==> src/rtl/hazard_stall_unit.sv <==
// Pipeline stall/flush controller: load-use, taken-branch and multi-cycle MEM hazards.
// Latency: 0 cycles, outputs are Mealy from state + inputs; backpressure: holds IF..MEM while dmem is not ready.
// Optional perf counters behind HAZARD_PERF_CNT_EN.

package hazard_pkg;
   localparam int REG_ADDR_WIDTH = 5;
   typedef enum logic [1:0] {WB_ALU, WB_MEM, WB_PC4, WB_IMM} wb_sel_e;
endpackage

module hazard_stall_unit
   import hazard_pkg::*;
#(
   parameter int MEM_TIMEOUT = 255,
   parameter int TO_WIDTH    = 8
`ifdef HAZARD_PERF_CNT_EN
   ,
   parameter int CNT_WIDTH   = 32
`endif
) (
   input  logic                      clk,
   input  logic                      rst_n,
   input  wb_sel_e                   wb_sel_EX_i,
   input  logic [REG_ADDR_WIDTH-1:0] rd_addr_EX_i,
   input  logic                      RegWrite_EX_i,
   input  logic [REG_ADDR_WIDTH-1:0] rs1_addr_ID_i,
   input  logic [REG_ADDR_WIDTH-1:0] rs2_addr_ID_i,
   input  logic                      rs1_used_ID_i,
   input  logic                      rs2_used_ID_i,
   input  logic                      branch_taken_EX_i,
   input  logic                      dmem_req_MEM_i,
   input  logic                      dmem_ready_i,
   output logic                      stall_IF_o,
   output logic                      stall_ID_o,
   output logic                      stall_EX_o,
   output logic                      stall_MEM_o,
   output logic                      flush_ID_o,
   output logic                      flush_EX_o,
   output logic                      bubble_WB_o,
`ifdef HAZARD_PERF_CNT_EN
   output logic [CNT_WIDTH-1:0]      perf_lu_cnt_o,
   output logic [CNT_WIDTH-1:0]      perf_flush_cnt_o,
   output logic [CNT_WIDTH-1:0]      perf_memwait_cnt_o,
`endif
   output logic                      mem_timeout_o
);

   typedef enum logic {IDLE, MEM_WAIT} state_e;

   state_e              state_q, state_d;
   logic [TO_WIDTH-1:0] wait_cnt_q, wait_cnt_d;
   logic                timeout_d;
   logic                abort, mem_busy, load_use, rs1_hit, rs2_hit;
   logic                act_mem, act_br, act_lu;

   // x0 never carries a hazard, so a load to x0 is ignored.
   assign rs1_hit  = rs1_used_ID_i && (rs1_addr_ID_i == rd_addr_EX_i);
   assign rs2_hit  = rs2_used_ID_i && (rs2_addr_ID_i == rd_addr_EX_i);
   assign load_use = RegWrite_EX_i && (wb_sel_EX_i == WB_MEM) &&
                     (rd_addr_EX_i != '0) && (rs1_hit || rs2_hit);

   assign abort    = (state_q == MEM_WAIT) && !dmem_ready_i &&
                     (wait_cnt_q == TO_WIDTH'(MEM_TIMEOUT));
   assign mem_busy = ((state_q == IDLE) && dmem_req_MEM_i && !dmem_ready_i) ||
                     ((state_q == MEM_WAIT) && !dmem_ready_i && !abort);

   // Gated by rst_n so every enable drops the moment reset is asserted.
   assign act_mem = rst_n && mem_busy;
   assign act_br  = rst_n && !mem_busy && branch_taken_EX_i;
   assign act_lu  = rst_n && !mem_busy && !branch_taken_EX_i && load_use;

   assign stall_IF_o  = act_mem || act_lu;
   assign stall_ID_o  = act_mem || act_lu;
   assign stall_EX_o  = act_mem;
   assign stall_MEM_o = act_mem;
   assign bubble_WB_o = act_mem;
   assign flush_ID_o  = act_br;
   assign flush_EX_o  = act_br || act_lu;

   always_comb begin
      state_d    = state_q;
      wait_cnt_d = wait_cnt_q;
      timeout_d  = mem_timeout_o;
      case (state_q)
         IDLE: begin
            if (dmem_req_MEM_i && !dmem_ready_i) begin
               state_d    = MEM_WAIT;
               wait_cnt_d = TO_WIDTH'(1);
            end
         end
         MEM_WAIT: begin
            if (dmem_ready_i) begin
               state_d    = IDLE;
               wait_cnt_d = '0;
            end else if (abort) begin
               state_d    = IDLE;
               wait_cnt_d = '0;
               timeout_d  = 1'b1;
            end else begin
               wait_cnt_d = wait_cnt_q + TO_WIDTH'(1);
            end
         end
         default: begin
            state_d    = IDLE;
            wait_cnt_d = '0;
         end
      endcase
   end

   always_ff @(posedge clk or negedge rst_n) begin
      if (!rst_n) begin
         state_q       <= IDLE;
         wait_cnt_q    <= '0;
         mem_timeout_o <= 1'b0;
      end else begin
         state_q       <= state_d;
         wait_cnt_q    <= wait_cnt_d;
         mem_timeout_o <= timeout_d;
      end
   end

`ifdef HAZARD_PERF_CNT_EN
   always_ff @(posedge clk or negedge rst_n) begin
      if (!rst_n) begin
         perf_lu_cnt_o      <= '0;
         perf_flush_cnt_o   <= '0;
         perf_memwait_cnt_o <= '0;
      end else begin
         if (act_lu)  perf_lu_cnt_o      <= perf_lu_cnt_o + CNT_WIDTH'(1);
         if (act_br)  perf_flush_cnt_o   <= perf_flush_cnt_o + CNT_WIDTH'(1);
         if (act_mem) perf_memwait_cnt_o <= perf_memwait_cnt_o + CNT_WIDTH'(1);
      end
   end
`endif

endmodule

==> config.mk <==
export PLATFORM = ihp-sg13g2
export DESIGN_NAME = hazard_stall_unit
export DESIGN_NICKNAME = d
export VERILOG_FILES = /design/src/rtl/hazard_stall_unit.sv
export SDC_FILE = /design/constraint.sdc
export NUM_CORES = 1
export LEC_CHECK = 0
export ABC_AREA = 1
export BUFFER_PORTS_ARGS = -buffer_cell sg13g2_buf_4
export CAP_MARGIN = 20
export CORE_AREA = 20 20 83 86
export CTS_CLUSTER_DIAMETER = 50
export CTS_CLUSTER_SIZE = 8
export DETAILED_ROUTE_END_ITERATION = 8
export DIE_AREA = 0 0 103 106
export REMOVE_ABC_BUFFERS = 1
export SYNTH_ARGS = -nofsm -noshare
export SYNTH_HDL_FRONTEND = slang
export SYNTH_SLANG_ARGS = --single-unit
==> constraint.sdc <==
create_clock -name clk -period 1.6 [get_ports clk]
set_input_delay 0.08 -clock clk [delete_from_list [all_inputs] [get_ports clk]]
set_output_delay 0.08 -clock clk [all_outputs]
set_load 0.02 [all_outputs]
==> tab_implementation.tex, run 1 <==
\begin{tabular}{lr}
\hline
Metric & Value \\
\hline
\multicolumn{2}{l}{\textbf{Outcome}} \\
Status & finished clean \\
\multicolumn{2}{l}{\textbf{Global route}} \\
Global routing usage on Metal2 & 8.368\% \\
Busiest metal layer after global routing & Metal2 \\
Overall track demand over capacity in global routing & 3.998\% \\
Pin count of the biggest net entering global routing & 8 \\
Gr ovfl total & 0 \\
Metal4 Use GR & 0\% \\
Vias in the first global route & 787 \\
Wire length of the first global-routing pass & 4687 um \\
Number of antenna violations at the first check in global routing & 0 \\
Metal3 Usage GRT & 7.670\% \\
\multicolumn{2}{l}{\textbf{Routing}} \\
Antenna-violating nets left & 0 \\
Routed WL per cell & 22.29 um \\
Vias post-DR & 743 \\
Violation count after the first detailed-route iteration & 33 \\
Total Routed Length & 3009 um \\
Total DRC errors in the routed layout & 0 \\
Count of TritonRoute iterations in the first routing pass & 4 \\
Ratio of routed vias to standard cells & 5.504 \\
\multicolumn{2}{l}{\textbf{Place}} \\
Last weighted congestion value of the routability-driven placer & 0.5965 \\
PortBufs & 32 \\
Final HPWL from detailed placement & 2620 um \\
Post-placement cell count & 132 \\
\multicolumn{2}{l}{\textbf{STA}} \\
FMAX & 0.7643 GHz \\
Number of failing hold endpoints at the final stage & 0 \\
RSZ-0062 raised after global routing & false \\
Minimum period implied by the final worst setup slack & 1.308 ns \\
Max-fanout violation count & 0 \\
Number of max-slew violations in the final report & 0 \\
Portion of the clock cycle consumed by the worst path in the final layout & 81.78\% \\
Transition at the pin with the smallest max-transition slack & 0.1910 ns \\
Final TNS setup & 0 ns \\
Final Skew & 0.0005570 ns \\
Normalized max-slew margin & 92.38\% \\
Number of endpoints failing setup at the final stage & 0 \\
\multicolumn{2}{l}{\textbf{Critical path}} \\
Nature of the critical path endpoint & output pin \\
Type of the worst setup path & reg -> out \\
Startpoint kind of the worst setup timing path & flop \\
Required time reported for the critical path endpoint & 1.52 ns \\
CP Max Fanout & 5 \\
Data arrival at the endpoint of the critical path & 1.23 ns \\
\multicolumn{2}{l}{\textbf{Clock network}} \\
Clk buf depth & 2 \\
Cts repair resizes & 0 \\
Number of hold-repair buffers added at the cts stage & 0 \\
Clock-pin slew of the registers on the worst-case setup and hold paths & 0.06 ns \\
Root buffer cell & sg13g2\_buf\_2 \\
Depth of the CTS H-tree & 1 \\
Buffer count from post-CTS setup fixing & 0 \\
Number of clock sinks & 10 \\
Number of buffers created by CTS & 3 \\
Clock tree from TritonCTS & done \\
Clock latency on the worst-skew pair & 0.16 ns \\
\multicolumn{2}{l}{\textbf{Layout}} \\
Diode count & 0 \\
Post-Layout Cell Count & 135 \\
Fraction of layout cells with a size suffix above 1 & 27.41\% \\
Number of nets in the finished design & 162 \\
Area added between synthesis and finish & 39.09\% \\
Final core utilization & 45.67\% \\
\multicolumn{2}{l}{\textbf{Yosys}} \\
Yosys warnings & 1 \\
Post-Syn Area & 1239 sq um \\
Number of instances in the synthesized netlist & 101 \\
Mean instance size in the synthesized netlist & 12.27 sq um \\
Unique cell type count in the Yosys netlist & 16 \\
Total of flip-flops plus latches after synthesis & 10 \\
Sequential-to-total area share from yosys stat & 39.53\% \\
\multicolumn{2}{l}{\textbf{Power and ir drop}} \\
Leakage power & 139.5 nW \\
IR Drop Worst-Case VDD & 2271 uV \\
Power Dens Cells & 341.2 nW/um\^{}2 \\
\multicolumn{2}{l}{\textbf{Floorplanning}} \\
I/O pins & 33 \\
Horizontal die dimension & 103 um \\
Vertical die dimension & 106 um \\
Core area & 3774 sq um \\
Die outline area & 10,920 sq um \\
Tapcell Cnt & 0 \\
Starting Density & 32.84\% \\
Site Rows & 16 \\
\multicolumn{2}{l}{\textbf{Run}} \\
Max-cap check violation count & 0 \\
\multicolumn{2}{l}{\textbf{Min path}} \\
Worst hold path type & in -> async \\
\hline
\end{tabular}
-- registers in the layout, indices dropped and copies added, names as in the netlist --
register / flops
mem_timeout_o: 1
state_q: 1
wait_cnt_q: 8
-- routing by layer --
metal	wire, um	part of all wire [%]	vias to the layer above
Metal1	-	-	404
Metal2	1299	43	331
Metal3	1665	55	8
Metal4	45	1.5	0
Metal5	0	0	-
-- cell usage in the layout, fill, tap and decap left out, types with 3 or more instances in the layout --
cell	instances
sg13g2_nand4_1	3
sg13g2_nor2_1	14
sg13g2_nand2_1	11
sg13g2_dfrbpq_1	10
sg13g2_nand3_1	8
sg13g2_nand2b_1	4
sg13g2_o21ai_1	7
sg13g2_buf_2	3
sg13g2_xor2_1	4
sg13g2_a21oi_1	10
sg13g2_nor3_1	4
sg13g2_buf_4	32
sg13g2_inv_1	18
-- synth_stat cells --
cell | number | area, sq um
sg13g2_nor2_1 | 14 | 101.6
sg13g2_dfrbpq_1 | 10 | 489.9
sg13g2_nand2_1 | 11 | 79.83
sg13g2_nand2b_1 | 4 | 36.29
sg13g2_nor3_2 | 1 | 16.33
sg13g2_a22oi_1 | 2 | 21.70
sg13g2_nand3_1 | 8 | 72.58
sg13g2_nand4_1 | 3 | 32.66
sg13g2_o21ai_1 | 7 | 63.50
sg13g2_buf_1 | 3 | 21.77
sg13g2_nor2_2 | 1 | 10.89
sg13g2_inv_1 | 18 | 97.98
sg13g2_nor2b_1 | 1 | 9.072
sg13g2_nor3_1 | 4 | 36.29
sg13g2_a21oi_1 | 10 | 90.72
sg13g2_xor2_1 | 4 | 58.06
-- stage by stage --
step                      power (mW)  cell area, sq um  setup slack, ns  hold WS, ns
after CTS                     0.5900              1724           0.2898       0.1196
after detailed placement      0.5050              1696           0.4743       0.2808
after floorplan               0.4353              1217           0.5675       0.1770
after global routing          0.6127              1724           0.1313       0.1107
after global placement        0.4986              1696           0.4978       0.2757
final                         0.5881              1724           0.2916       0.1184
-- area by class of cell --
| cell class | count | area [sq um] |
|---|---|---|
| Fill cell | 230 | 2050 |
| Multi-Input combinational cell | 70 | 629.6 |
| Sequential cell | 10 | 489.9 |
| Timing Repair Buffer | 34 | 479.0 |
| Inverter | 18 | 97.98 |
| Clock buffer | 3 | 27.22 |
-- worst paths after layout --
path | startpoint | endpoint | slack, ns | cells past startpoint
setup / recovery | wait_cnt_q[0] | stall_IF_o | 0.29 | 6
hold / removal | rst_n | wait_cnt_q[6] | 0.12 | 1
setup reg to reg | wait_cnt_q[0] | state_q | 0.62 | 5
hold reg to reg | mem_timeout_o | mem_timeout_o | 0.29 | 1
max in group asynchronous | rst_n | wait_cnt_q[0] | 1.25 | 2
min in group clk | dmem_ready_i | wait_cnt_q[2] | 0.17 | 4
-- cell families (layout without fill, tap and decap cells) --
logic type / after synthesis / count (layout) / share of synthesized area, %
AOI/OAI and AO/OA: 19 / 19 / 14.20
xor gates and xnor gates: 4 / 4 / 4.685
buffers and inverters: 21 / 55 / 9.664
DFF: 10 / 10 / 39.53
and+or+nand+nor: 47 / 47 / 31.92
-- where the power goes --
part / internal, mW / switching, mW
registers: 0.365 / 0.0125
logic: 0.0613 / 0.0608
clock network: 0.0373 / 0.0514
total: 0.463 / 0.125
-- worst max-delay path: stages (launching register included) --
cell and delay, ns:
sg13g2_dfrbpq_1 0.23, sg13g2_nand3_1 0.15, sg13g2_nor3_2 0.15, sg13g2_nand4_1 0.15
sg13g2_a21oi_1 0.15, sg13g2_a21oi_1 0.13, sg13g2_buf_4 0.11
Power figures use the tool's default switching activity.
==> run 2: changes to the inputs <==
clock period = 1.3 ns   (was 1.6 ns; I/O delays follow)
==> tab_implementation.tex, run 2 (same netlist as run 1, synthesis figures left out) <==
\begin{tabular}{lr}
\hline
Metric & Value \\
\hline
\multicolumn{2}{l}{\textbf{Outcome}} \\
Status & finished clean (unchanged) \\
\multicolumn{2}{l}{\textbf{Critical path}} \\
Worst setup slack for register-to-register paths & 0.24 ns (was 0.62 ns) \\
Data arrival at the endpoint of the critical path & 1.16 ns (was 1.23 ns) \\
Required time reported for the critical path endpoint & 1.24 ns (was 1.52 ns) \\
R2r worst-path depth & 8 (was 5) \\
Critical register-to-register path startpoint & wait\_cnt\_q[0] (unchanged) \\
CP Max Fanout & 5 (unchanged) \\
R2r endpoint & wait\_cnt\_q[7] (was state\_q) \\
Startpoint kind of the worst setup timing path & flop (unchanged) \\
Type of the worst setup path & reg -> out (unchanged) \\
Nature of the critical path endpoint & output pin (unchanged) \\
\multicolumn{2}{l}{\textbf{Floorplanning}} \\
Vertical die dimension & 106 um (unchanged) \\
Tapcell Cnt & 0 (unchanged) \\
I/O pins & 33 (unchanged) \\
Horizontal die dimension & 103 um (unchanged) \\
Starting Density & 32.84\% (unchanged) \\
Die outline area & 10,920 sq um (unchanged) \\
Site Rows & 16 (unchanged) \\
Core area & 3774 sq um (unchanged) \\
\multicolumn{2}{l}{\textbf{Routing}} \\
Total Routed Length & 2976 um (was 3009 um) \\
Ratio of routed vias to standard cells & 5.209 (was 5.504) \\
Antenna-violating nets left & 0 (unchanged) \\
Metal4 WL & 28 um (was 45 um) \\
Violation count after the first detailed-route iteration & 34 (was 33) \\
Count of TritonRoute iterations in the first routing pass & 4 (unchanged) \\
Wire length on Metal2 & 1317 um (was 1299 um) \\
Detail Route Metal3 WL & 1630 um (was 1665 um) \\
Total DRC errors in the routed layout & 0 (unchanged) \\
Routed WL per cell & 21.41 um (was 22.29 um) \\
Vias post-DR & 724 (was 743) \\
\multicolumn{2}{l}{\textbf{Power and ir drop}} \\
Switching share of total power & 20.43\% (was 21.20\%) \\
Cell-internal power & 0.5752 mW (was 0.4633 mW) \\
Leakage power & 135.3 nW (was 139.5 nW) \\
IR Drop Worst-Case VDD & 5025 uV (was 2271 uV) \\
Comb power frac & 20.8\% (about the same) \\
Seq pwr share & 64.8\% (was 64.1\%) \\
Power share of the clock group & 14.4\% (was 15.1\%) \\
Switching power & 0.1477 mW (was 0.1247 mW) \\
Power Dens Cells & 411.7 nW/um\^{}2 (was 341.2 nW/um\^{}2) \\
\multicolumn{2}{l}{\textbf{Layout}} \\
Commonest cells after routing, fill and taps aside & sg13g2\_buf\_4, sg13g2\_inv\_1, sg13g2\_nor2\_1 (unchanged) \\
Diode count & 0 (unchanged) \\
Most common cell after layout, fill and taps aside & sg13g2\_buf\_4 (unchanged) \\
Regs by FF count & wait\_cnt\_q x8, mem\_timeout\_o x1, state\_q x1 (unchanged) \\
Fraction of layout cells with a size suffix above 1 & 28.06\% (was 27.41\%) \\
Area of the multi-input gates & 629.6 sq um (unchanged) \\
Number of nets in the finished design & 166 (was 162) \\
Final cell area excluding filler cells & 1756 sq um (was 1724 sq um) \\
Register bank with the most flops & wait\_cnt\_q (unchanged) \\
Max FFs per register & 8 (unchanged) \\
Storage element area & 493.5 sq um (was 489.9 sq um) \\
Area added between synthesis and finish & 41.73\% (was 39.09\%) \\
Number of filler cells placed in the layout & 240 (was 230) \\
\multicolumn{2}{l}{\textbf{STA}} \\
Number of endpoints failing setup at the final stage & 0 (unchanged) \\
Number of failing hold endpoints at the final stage & 0 (unchanged) \\
Max-fanout violation count & 0 (unchanged) \\
Portion of the clock cycle consumed by the worst path in the final layout & 94.01\% \\
Minimum period implied by the final worst setup slack & 1.222 ns \\
Final Skew & 0.002456 ns (was 0.0005570 ns) \\
Number of max-slew violations in the final report & 0 (unchanged) \\
FMAX & 0.8182 GHz \\
Worst hold slack after final layout & 0.1083 ns (was 0.1184 ns) \\
Transition at the pin with the smallest max-transition slack & 0.1847 ns (was 0.1910 ns) \\
Normalized max-slew margin & 92.63\% (was 92.38\%) \\
\multicolumn{2}{l}{\textbf{Global route}} \\
Gr ovfl total & 0 (unchanged) \\
Wire length of the first global-routing pass & 4665 um (was 4687 um) \\
Vias in the first global route & 754 (was 787) \\
Number of antenna violations at the first check in global routing & 0 (unchanged) \\
Overall track demand over capacity in global routing & 3.998\% (unchanged) \\
Pin count of the biggest net entering global routing & 8 (unchanged) \\
\multicolumn{2}{l}{\textbf{Place}} \\
PortBufs & 32 (unchanged) \\
Final HPWL from detailed placement & 2625 um (was 2620 um) \\
Last weighted congestion value of the routability-driven placer & 0.5979 (was 0.5965) \\
Placed Instance Area & 1696 sq um (unchanged) \\
\multicolumn{2}{l}{\textbf{Clock network}} \\
Clock-pin slew of the registers on the worst-case setup and hold paths & 0.05 ns (was 0.06 ns) \\
Clock tree from TritonCTS & done (unchanged) \\
Number of clock sinks & 10 (unchanged) \\
Number of buffers created by CTS & 3 (unchanged) \\
Clock latency on the worst-skew pair & 0.16 ns (about the same) \\
Clk buf depth & 2 (unchanged) \\
Root buffer cell & sg13g2\_buf\_2 (unchanged) \\
Depth of the CTS H-tree & 1 (unchanged) \\
\multicolumn{2}{l}{\textbf{Min path}} \\
Worst hold path type & in -> async (unchanged) \\
\multicolumn{2}{l}{\textbf{Run}} \\
Max-cap check violation count & 0 (unchanged) \\
\hline
\end{tabular}
-- run 2: cell types whose count changed in the layout (fill, tap and decap cells not counted) --
cell and change:
sg13g2_buf_1 +4, sg13g2_dfrbpq_1 -2, sg13g2_dfrbpq_2 +2
-- run 2: how the worst max path moves through the flow --
stage / start / to / cells after the start
5_1_grt: wait_cnt_q[0] / flush_EX_o / 7
2_1_floorplan: wait_cnt_q[0] / stall_ID_o / 5
6_report: wait_cnt_q[0] / flush_EX_o / 7
4_1_cts: wait_cnt_q[0] / flush_EX_o / 7
3_5_place_dp: wait_cnt_q[0] / flush_EX_o / 7
3_3_place_gp: wait_cnt_q[0] / flush_EX_o / 7
-- run 2: layout make-up --
class	instances	share of cell area (%)
clock buffers	3	1.550
inverters	18	5.579
multi-input cells	70	35.85
flip-flops and latches	10	28.10
repair buffers	38	28.93
-- run 2: critical path: stages, from the launching register on --
cell and delay [ns]:
sg13g2_dfrbpq_2 0.21, sg13g2_nand3_1 0.13, sg13g2_nor3_2 0.11, sg13g2_nand4_1 0.16, sg13g2_nand2_1 0.08, sg13g2_nand3_1 0.10, sg13g2_a21oi_1 0.09, sg13g2_buf_4 0.12
-- run 2: timing repair --
| item | CTS | global route |
|---|---|---|
| hold buffers | 0 | 0 |
| cloned | 0 | 0 |
| pin swaps | 3 | 3 |
| setup buffers | 2 | 2 |
| gates resized for setup | 0 | 2 |
| endpoints found under the setup margin | 1 | 7 |
-- run 2: metal layers --
| layer | part of all wire, % | GRT usage, % | up-vias |
|---|---|---|---|
| Metal5 | 0 | 0 | - |
| Metal1 | - | - | 411 |
| Metal4 | 0.94 | 0 | 0 |
| Metal2 | 44 | 8.414 | 307 |
| Metal3 | 55 | 7.637 | 6 |
-- run 2: power by group through the flow --
| stage | sequential, mW | combinational, mW | clock (mW) |
|---|---|---|---|
| after global routing | 0.471 | 0.165 | 0.118 |
| after detailed placement | 0.471 | 0.149 | 0 |
| final | 0.469 | 0.150 | 0.104 |
| after floorplan | 0.468 | 0.0682 | 0 |
| after global placement | 0.469 | 0.145 | 0 |
| after CTS | 0.463 | 0.150 | 0.108 |
-- run 2: metrics by stage --
stage               utilization, %  std cells  worst slack (ns)  setup TNS (ns)  power (mW)
floorplan                        -         98            0.2825               0      0.5358
global placement             44.95        132            0.2127               0      0.6135
detailed placement           44.95        132            0.1767               0      0.6201
CTS                          46.06        137           0.03576               0      0.7221
global route                 46.54        139          -0.01748        -0.02637      0.7549
finish                       46.54        139           0.07785               0      0.7231
==> run 3: changes to the inputs <==
PLACE_DENSITY = 0.59   (was not set)
==> tab_implementation.tex, run 3 (same netlist as run 1, synthesis figures left out) <==
\begin{tabular}{lr}
\hline
Metric & Value \\
\hline
\multicolumn{2}{l}{\textbf{Outcome}} \\
Status & finished clean (unchanged) \\
\multicolumn{2}{l}{\textbf{Critical path}} \\
Worst setup path endpoint & flush\_EX\_o (unchanged) \\
Required time reported for the critical path endpoint & 1.24 ns (about the same) \\
Nature of the critical path endpoint & output pin (unchanged) \\
Worst setup startpoint & wait\_cnt\_q[0] (unchanged) \\
Type of the worst setup path & reg -> out (unchanged) \\
Cell with the most instances on the worst path & sg13g2\_nand3\_1 (unchanged) \\
Data arrival at the endpoint of the critical path & 1.18 ns (was 1.16 ns) \\
R2r worst-path depth & 7 (was 8) \\
Family with the most delay on the worst path & simple AND/OR/NAND/NOR gates (unchanged) \\
Count of cell instances traversed by the critical path & 7 (unchanged) \\
Worst path bufs/invs & 1 (unchanged) \\
Slowest library cell on the worst path & sg13g2\_dfrbpq\_2 (unchanged) \\
Worst setup slack for register-to-register paths & 0.31 ns (was 0.24 ns) \\
Startpoint kind of the worst setup timing path & flop (unchanged) \\
R2r endpoint & wait\_cnt\_q[7] (unchanged) \\
CP Max Fanout & 5 (unchanged) \\
Chain of cells forming the critical path & nand3\_1 > nor3\_2 > nand4\_1 > nand2\_1 > nand3\_1 > a21oi\_1 > buf\_4 (unchanged) \\
Maximum single-stage delay on the critical path & 0.21 ns (about the same) \\
Critical register-to-register path startpoint & wait\_cnt\_q[0] (unchanged) \\
\multicolumn{2}{l}{\textbf{Clock network}} \\
Number of hold-repair buffers added at the cts stage & 0 (unchanged) \\
Clock latency on the worst-skew pair & 0.16 ns (about the same) \\
Clock tree from TritonCTS & done (unchanged) \\
Clock-pin slew of the registers on the worst-case setup and hold paths & 0.05 ns (about the same) \\
Number of clock sinks & 10 (unchanged) \\
Root buffer cell & sg13g2\_buf\_2 (unchanged) \\
Clk buf depth & 2 (unchanged) \\
Number of buffers created by CTS & 3 (unchanged) \\
Depth of the CTS H-tree & 1 (unchanged) \\
\multicolumn{2}{l}{\textbf{Routing}} \\
Routed WL per cell & 20.55 um (was 21.41 um) \\
Total DRC errors in the routed layout & 0 (unchanged) \\
Vias post-DR & 741 (was 724) \\
Violation count after the first detailed-route iteration & 15 (was 34) \\
Count of TritonRoute iterations in the first routing pass & 4 (unchanged) \\
Ratio of routed vias to standard cells & 5.293 (was 5.209) \\
Antenna-violating nets left & 0 (unchanged) \\
Total Routed Length & 2877 um (was 2976 um) \\
\multicolumn{2}{l}{\textbf{STA}} \\
Worst hold slack after final layout & 0.1079 ns (was 0.1083 ns) \\
Number of max-slew violations in the final report & 0 (unchanged) \\
Final Skew & 0.0006439 ns (was 0.002456 ns) \\
Max-fanout violation count & 0 (unchanged) \\
RSZ-0062 raised after global routing & true \\
Worst setup margin & 0.05858 ns (was 0.07785 ns) \\
Portion of the clock cycle consumed by the worst path in the final layout & 95.49\% (was 94.01\%) \\
Transition at the pin with the smallest max-transition slack & 0.1802 ns (was 0.1847 ns) \\
Normalized max-slew margin & 92.82\% (was 92.63\%) \\
Number of endpoints failing setup at the final stage & 0 (unchanged) \\
Minimum period implied by the final worst setup slack & 1.241 ns (was 1.222 ns) \\
Number of failing hold endpoints at the final stage & 0 (unchanged) \\
FMAX & 0.8055 GHz (was 0.8182 GHz) \\
\multicolumn{2}{l}{\textbf{Power and ir drop}} \\
Power Dens Cells & 410.2 nW/um\^{}2 (was 411.7 nW/um\^{}2) \\
IR Drop Worst-Case VDD & 6193 uV (was 5025 uV) \\
Leakage power & 133.3 nW (was 135.3 nW) \\
Overall power of the completed layout & 0.7294 mW (was 0.7231 mW) \\
\multicolumn{2}{l}{\textbf{Layout}} \\
Number of nets in the finished design & 167 (was 166) \\
Commonest cells after routing, fill and taps aside & sg13g2\_buf\_4, sg13g2\_inv\_1, sg13g2\_nor2\_1 (unchanged) \\
Max FFs per register & 8 (unchanged) \\
Area of the multi-input gates & 644.1 sq um (was 629.6 sq um) \\
Most common cell after layout, fill and taps aside & sg13g2\_buf\_4 (unchanged) \\
Area added between synthesis and finish & 43.48\% (was 41.73\%) \\
Storage element area & 493.5 sq um (unchanged) \\
Diode count & 0 (unchanged) \\
Register bank with the most flops & wait\_cnt\_q (unchanged) \\
Fraction of layout cells with a size suffix above 1 & 30.00\% (was 28.06\%) \\
Final core utilization & 47.12\% (was 46.54\%) \\
Post-Layout Cell Count & 140 (was 139) \\
Regs by FF count & wait\_cnt\_q x8, mem\_timeout\_o x1, state\_q x1 (unchanged) \\
Number of filler cells placed in the layout & 243 (was 240) \\
\multicolumn{2}{l}{\textbf{Place}} \\
Last weighted congestion value of the routability-driven placer & 0.5465 (was 0.5979) \\
Dpl ws & 0.1835 ns (was 0.1767 ns) \\
Post-placement cell count & 132 (unchanged) \\
PortBufs & 32 (unchanged) \\
Final HPWL from detailed placement & 2480 um (was 2625 um) \\
\multicolumn{2}{l}{\textbf{Floorplanning}} \\
Die outline area & 10,920 sq um (unchanged) \\
Tapcell Cnt & 0 (unchanged) \\
Vertical die dimension & 106 um (unchanged) \\
I/O pins & 33 (unchanged) \\
Site Rows & 16 (unchanged) \\
Horizontal die dimension & 103 um (unchanged) \\
Starting Density & 32.84\% (unchanged) \\
Core area & 3774 sq um (unchanged) \\
\multicolumn{2}{l}{\textbf{Global route}} \\
Number of antenna violations at the first check in global routing & 0 (unchanged) \\
Overall track demand over capacity in global routing & 3.882\% (was 3.998\%) \\
Pin count of the biggest net entering global routing & 8 (unchanged) \\
Gr ovfl total & 0 (unchanged) \\
Wire length of the first global-routing pass & 4608 um (was 4665 um) \\
Vias in the first global route & 777 (was 754) \\
\multicolumn{2}{l}{\textbf{Run}} \\
Max-cap check violation count & 0 (unchanged) \\
\multicolumn{2}{l}{\textbf{Min path}} \\
Worst hold path type & in -> async (unchanged) \\
\hline
\end{tabular}
-- run 3: changes by cell type in the layout (fill, tap and decap cells not counted), sizes merged --
cell	delta
buf	+1
-- run 3: layout make-up --
class / count / area share, %
flip-flops and latches: 10 / 27.76
clock buffers: 3 / 1.531
multi-input cells: 70 / 36.22
inverters: 18 / 5.510
repair buffers: 39 / 28.98
-- run 3: timing repair --
item / in CTS / in global routing
endpoints found under the setup margin: 1 / 7
gates resized for setup: 0 / 5
pin swaps: 2 / 3
setup buffers: 1 / 4
-- run 3: metal layers --
metal,share of wire [%],wire (um),track usage [%],vias up
Metal3,48,1371,6.616,14
Metal5,0,0,0,-
Metal4,1.4,39,0,0
Metal2,51,1466,9.287,316
Metal1,-,-,-,411
-- run 3: worst min-delay path by stage --
stage / start / to / depth (start not counted) / slack [ns]
2_1_floorplan: rst_n / mem_timeout_o / 0 / 0.16
3_3_place_gp: rst_n / wait_cnt_q[5] / 1 / 0.27
3_5_place_dp: rst_n / wait_cnt_q[5] / 1 / 0.27
4_1_cts: rst_n / wait_cnt_q[5] / 1 / 0.10
5_1_grt: rst_n / wait_cnt_q[6] / 1 / 0.09
6_report: rst_n / wait_cnt_q[5] / 1 / 0.11
-- run 3: report_power, final --
| part | switching [mW] | total (mW) | internal [mW] |
|---|---|---|---|
| Sequential | 0.0144 | 0.468 | 0.453 |
| Combinational | 0.0766 | 0.157 | 0.0800 |
| Clock | 0.0591 | 0.105 | 0.0458 |
| Total | 0.150 | 0.729 | 0.579 |
-- run 3: stage by stage --
step / cell area (sq um) / setup TNS (ns)
CTS: 1731 / 0
detailed placement: 1696 / 0
global placement: 1696 / 0
global route: 1778 / -0.1504
floorplan: 1217 / 0
finish: 1778 / 0
